`src/rtl/mem_arbiter.sv`:
```
// Single-port memory arbiter between instruction fetch and load/store, with round-robin
// fairness, a bounded data lock and registered one-cycle responses.
// Optional: define MEM_ARB_WRITE_GUARD_EN to reject writes below DYN_BASE.
module mem_arbiter #(
    parameter int unsigned            ADDR_W   = 16,
    parameter int unsigned            DATA_W   = 32,
    parameter logic [ADDR_W-1:0]      DYN_BASE = 16'h8000,
    parameter int unsigned            LOCK_MAX = 4
) (
    input  logic              clk,
    input  logic              rst_n,
    input  logic              f_req_valid,
    input  logic [ADDR_W-1:0] f_req_addr,
    output logic              f_req_ready,
    output logic              f_rsp_valid,
    output logic [DATA_W-1:0] f_rsp_data,
    input  logic              d_req_valid,
    input  logic [ADDR_W-1:0] d_req_addr,
    input  logic              d_req_we,
    input  logic [DATA_W-1:0] d_req_wdata,
    input  logic              d_lock,
    output logic              d_req_ready,
    output logic              d_rsp_valid,
    output logic [DATA_W-1:0] d_rsp_data,
    output logic              d_rsp_err,
    output logic [ADDR_W-1:0] mem_addr,
    output logic              mem_we,
    output logic [DATA_W-1:0] mem_wdata,
    input  logic [DATA_W-1:0] mem_rdata
);

    typedef enum logic {GrantFetch, GrantData} grant_e;

    localparam logic [3:0] LockLimit = 4'(LOCK_MAX);

    grant_e     last_grant, last_grant_nxt;
    logic [3:0] lock_cnt, lock_cnt_nxt;
    logic       lock_active;
    logic       grant_f, grant_d;
    logic       write_blocked;

`ifdef MEM_ARB_WRITE_GUARD_EN
    assign write_blocked = d_req_we && (d_req_addr < DYN_BASE);
`else
    assign write_blocked = 1'b0;
`endif

    // Grants are gated by rst_n so nothing is accepted or written while in reset.
    always_comb begin
        lock_active = d_lock && d_req_valid && (last_grant == GrantData) &&
                      (lock_cnt < LockLimit);
        grant_d     = rst_n && d_req_valid &&
                      (!f_req_valid || (last_grant == GrantFetch) || lock_active);
        grant_f     = rst_n && f_req_valid && !grant_d;
    end

    assign f_req_ready = grant_f;
    assign d_req_ready = grant_d;
    assign mem_we      = grant_d && d_req_we && !write_blocked;
    assign mem_wdata   = d_req_wdata;

    always_comb begin
        mem_addr = '0;
        if (grant_d) begin
            mem_addr = d_req_addr;
        end else if (grant_f) begin
            mem_addr = f_req_addr;
        end
    end

    always_comb begin
        last_grant_nxt = last_grant;
        lock_cnt_nxt   = lock_cnt;
        if (grant_d) begin
            last_grant_nxt = GrantData;
        end else if (grant_f) begin
            last_grant_nxt = GrantFetch;
        end
        // Only grants won through the lock against a waiting fetch use up the budget.
        if (!d_lock || grant_f) begin
            lock_cnt_nxt = '0;
        end else if (grant_d && f_req_valid && lock_active) begin
            lock_cnt_nxt = lock_cnt + 4'd1;
        end
    end

    always_ff @(posedge clk or negedge rst_n) begin
        if (!rst_n) begin
            last_grant <= GrantFetch;
            lock_cnt   <= '0;
        end else begin
            last_grant <= last_grant_nxt;
            lock_cnt   <= lock_cnt_nxt;
        end
    end

    always_ff @(posedge clk or negedge rst_n) begin
        if (!rst_n) begin
            f_rsp_valid <= 1'b0;
            f_rsp_data  <= '0;
            d_rsp_valid <= 1'b0;
            d_rsp_data  <= '0;
            d_rsp_err   <= 1'b0;
        end else begin
            f_rsp_valid <= grant_f;
            d_rsp_valid <= grant_d;
            d_rsp_err   <= grant_d && write_blocked;
            if (grant_f) begin
                f_rsp_data <= mem_rdata;
            end
            if (grant_d) begin
                d_rsp_data <= mem_rdata;
            end
        end
    end

endmodule

```
`config.mk`:
```
export PLATFORM = ihp-sg13g2
export DESIGN_NAME = mem_arbiter
export DESIGN_NICKNAME = d
export VERILOG_FILES = /design/src/rtl/mem_arbiter.sv
export SDC_FILE = /design/constraint.sdc
export NUM_CORES = 1
export LEC_CHECK = 0
export ABC_AREA = 0
export BUFFER_PORTS_ARGS = -buffer_cell sg13g2_buf_2
export CORE_UTILIZATION = 49
export CTS_BUF_LIST = sg13g2_buf_8
export DETAILED_ROUTE_END_ITERATION = 16
export GPL_TIMING_DRIVEN = 1
export PLACE_DENSITY = 0.95
export SYNTH_ARGS = -nofsm -noshare
export SYNTH_HDL_FRONTEND = slang
export SYNTH_SLANG_ARGS = --single-unit
```
`constraint.sdc`:
```
create_clock -name clk -period 1.4 [get_ports clk]
set_input_delay 0.28 -clock clk [delete_from_list [all_inputs] [get_ports clk]]
set_output_delay 0.28 -clock clk [all_outputs]
set_load 0.02 [all_outputs]
```
==> metrics.md <==
| Metric | Value |
|---|---|
| Outcome | finished, violations left |
| Failing checks | max-fanout violations, negative setup slack |
| Commonest cells after routing, fill and taps aside | buf_2, dfrbpq_1, mux2_1 |
| Crit path top cell by count | buf_2 |
| Relative slew slack | approximately nine tenths |
| DR WL Metal3 | around 5700 microns |
| Avg Cell Area, Syn | 24.2 sq um |
| Peak Freq | 694 MHz |
| Core area | 0.0114 sq mm |
| Synthesized area | 0.00573 sq mm |
| CTS HTree Levels | 4 |
| Commonest non-fill, non-tap cell in the layout | buf_2 |
| Area grow syn2layout | 33.2% |
| Final worst path period share | 103% |
| Sequential fraction of the synthesis area | 60.7% |
| Nets | around 510 |
| Worst EP arrival | 1.16 ns |
| Via count | 2332 |
| Crit path max fanout | 4 |
| Clk sinks | 71 |
| Metal4 wire len | 198 microns |
| Post-Route WL | 12700 microns |
| Final setup viols | 15 |
| Top-area cell type share of the netlist area | 60.7% |
| Syn_nets | 339 |
| Worst IR Drop VDD | 6700 uV |
| RSZ-0062 raised after global routing | yes |
| Clock latency at the later pin of the worst-skew pair | 0.22 ns |
| Setup CP Type | input port to output pin |
| Synth area leader | dfrbpq_1 |
| Syn. warnings | 1 |
| Ports | 220 |
| First-pass GRT wire length | ~19000 microns |
| Synth top area cells | dfrbpq_1, mux2_1, buf_1, buf_8, a21o_1 |
| Tot GR Track Use | 8.49% |
| CP top delay family | buffers and inverters |
| Final hold violations | 0 |
| Worst Max-Slew Pin Slew | 0.226 ns |
| Mapped Cells | 237 |
| Clock Pin Slew Worst Setup and Hold Paths | 0.03 ns |
| Seq cells post-synth | 71 |
| FP Rows | 28 |
| Max Root-Sink Buffers | 2 |
| Max-cap viol count | 0 |
| Setup crit end kind | output pin |
| Number of global-route vias before repair | ~2600 |
| CP Cell Sequence | buf_2 -> and2_2 -> a221oi_1 -> buf_2 -> buf_2 -> and2_1 -> a21o_1 -> buf_8 |
| Min Tclk post-route | 1.44 ns |
| N_diodes | 0 |
| Clock Tree Root | buf_8 |
| CTS tree | done |
| Tap cells | 0 |
| Initial antenna violation count | 0 |
| Hold Buf Count CTS | 0 |
| Setup Slack @ Placement | -0.0426 ns |
| Die Area | 0.0205 sq mm |
| PD cells | between 700 and 800 mW/mm^2 |
| Max-fanout violation count | 1 |
| Starting Density | 50.4% |
| Netlist cell types | 24 |
| Post-layout worst setup margin | -0.0419 ns |
| Vias per inst | 5.57 |
| Post-route DRC violation count | 0 |
| Share of cells above drive strength 1 | 46.5% |
| Final HPWL DP | 10000 microns |
| Leakage power | 303 nW |
| Initial DRT Pass Iterations | 4 |
| GR Overflow Total | 0 |
| Wl on Metal2 | 6790 microns |
| Worst min path class | input port to flip-flop |
| Routed Antenna Nets | 0 |
| Routed len/inst | 30.3 microns |
| Gp weighted congestion | 0.581 |
| CP startpoint kind | input port |
| Total power | 0.00591 W |
| Total CTS buffers | 17 |
| Max incr delay on CP | 0.17 ns |
| Die X | 143 microns |
| Slowest library cell on the worst path | a221oi_1 |
| IO Port Bufs | around 150 |
| Req. time, crit path | 1.12 ns |
| Buffers plus inverters on the worst setup path | 4 |
| Largest net degree at the start of global routing | 17 |
| Slew Viols, Final | 0 |
| Die Y | 143 microns |
| Reg2Reg Setup Slack | about 0.17 ns |
| Initial DRC Count | between 90 and 100 |
| Clock Skew | 0.00248 ns |
-- cell usage after synthesis (all sizes together) --
cell type and instances:
or3 1, a21o 16, nand2b 1, inv 2, and3 1, nor2 4
a221oi 1, mux2 64, xnor2 1, o21ai 2, nor2b 1, nand2 3
and4 1, dfrbpq 71, tielo 1, and2 20, a21oi 3, buf 44
-- metal layers --
metal,global-route usage (%),share of wire (%),vias up
Metal2,21.1,54,1077
Metal4,0.342,1.6,2
Metal3,13.4,45,54
Metal5,0,0.055,-
Metal1,-,-,1199
-- report_power, final --
part | internal (W) | total [W] | switching [W]
logic | 0.000549 | 0.00109 | 0.000543
clock network | 0.000901 | 0.00145 | 0.000549
registers | 0.00323 | 0.00336 | 0.000138
total | 0.00468 | 0.00591 | 0.00123
-- path summary, 6_finish.rpt --
path,start,end,depth (start not counted)
max,d_lock,mem_addr[8],8
min,d_lock,lock_cnt[0],2
max reg2reg,last_grant,f_rsp_data[7],8
min reg2reg,lock_cnt[3],lock_cnt[3],2
max in group asynchronous,rst_n,d_rsp_data[2],5
min in group asynchronous,rst_n,d_rsp_data[26],2
-- flip-flops by register name, summed over array words and instances (netlist names) --
| name | flops |
|---|---|
| d_rsp_data | 32 |
| d_rsp_valid | 1 |
| f_rsp_data | 32 |
| f_rsp_valid | 1 |
| last_grant | 1 |
| lock_cnt | 4 |
-- per-stage QoR --
step / hold slack [ns] / area (sq um) / cells / TNS, ns / util (%)
2_1_floorplan: 0.260 / 5730 / 237 / 0 / -
3_3_place_gp: 0.273 / 6970 / 385 / 0 / 61.2
3_5_place_dp: 0.278 / 6970 / 385 / -0.324 / 61.2
4_1_cts: 0.221 / 7580 / 416 / -0.0721 / 66.6
5_1_grt: 0.230 / 7630 / 419 / -1.44 / 67.1
6_report: 0.236 / 7630 / 419 / -0.309 / 67.1
-- kinds of logic after synthesis --
logic type / Yosys count / share of synthesized area, %
other: 1 / 0.127
XOR/XNOR: 1 / 0.253
buffers and inverters: 46 / 8.74
AND/OR/NAND/NOR: 32 / 5.22
flip-flops: 71 / 60.7
multiplexers: 64 / 20.3
AO/OA/AOI/OAI: 22 / 4.69
-- final cells by class --
cell class	instances	area [sq um]
Clock buffer	17	401
Clock inverter	9	49.0
Fill cell	515	3750
Inverter	2	16.3
Multi-Input combinational cell	119	1740
Sequential cell	71	3480
Tie cell	1	7.26
Timing Repair Buffer	200	1930
-- what timing repair did --
item / in CTS / in global routing
pin swaps: 9 / 3
setup buffers: 5 / 4
setup endpoints to repair: 11 / 18
resized for setup: 16 / 6
Power figures use the tool's default switching activity.
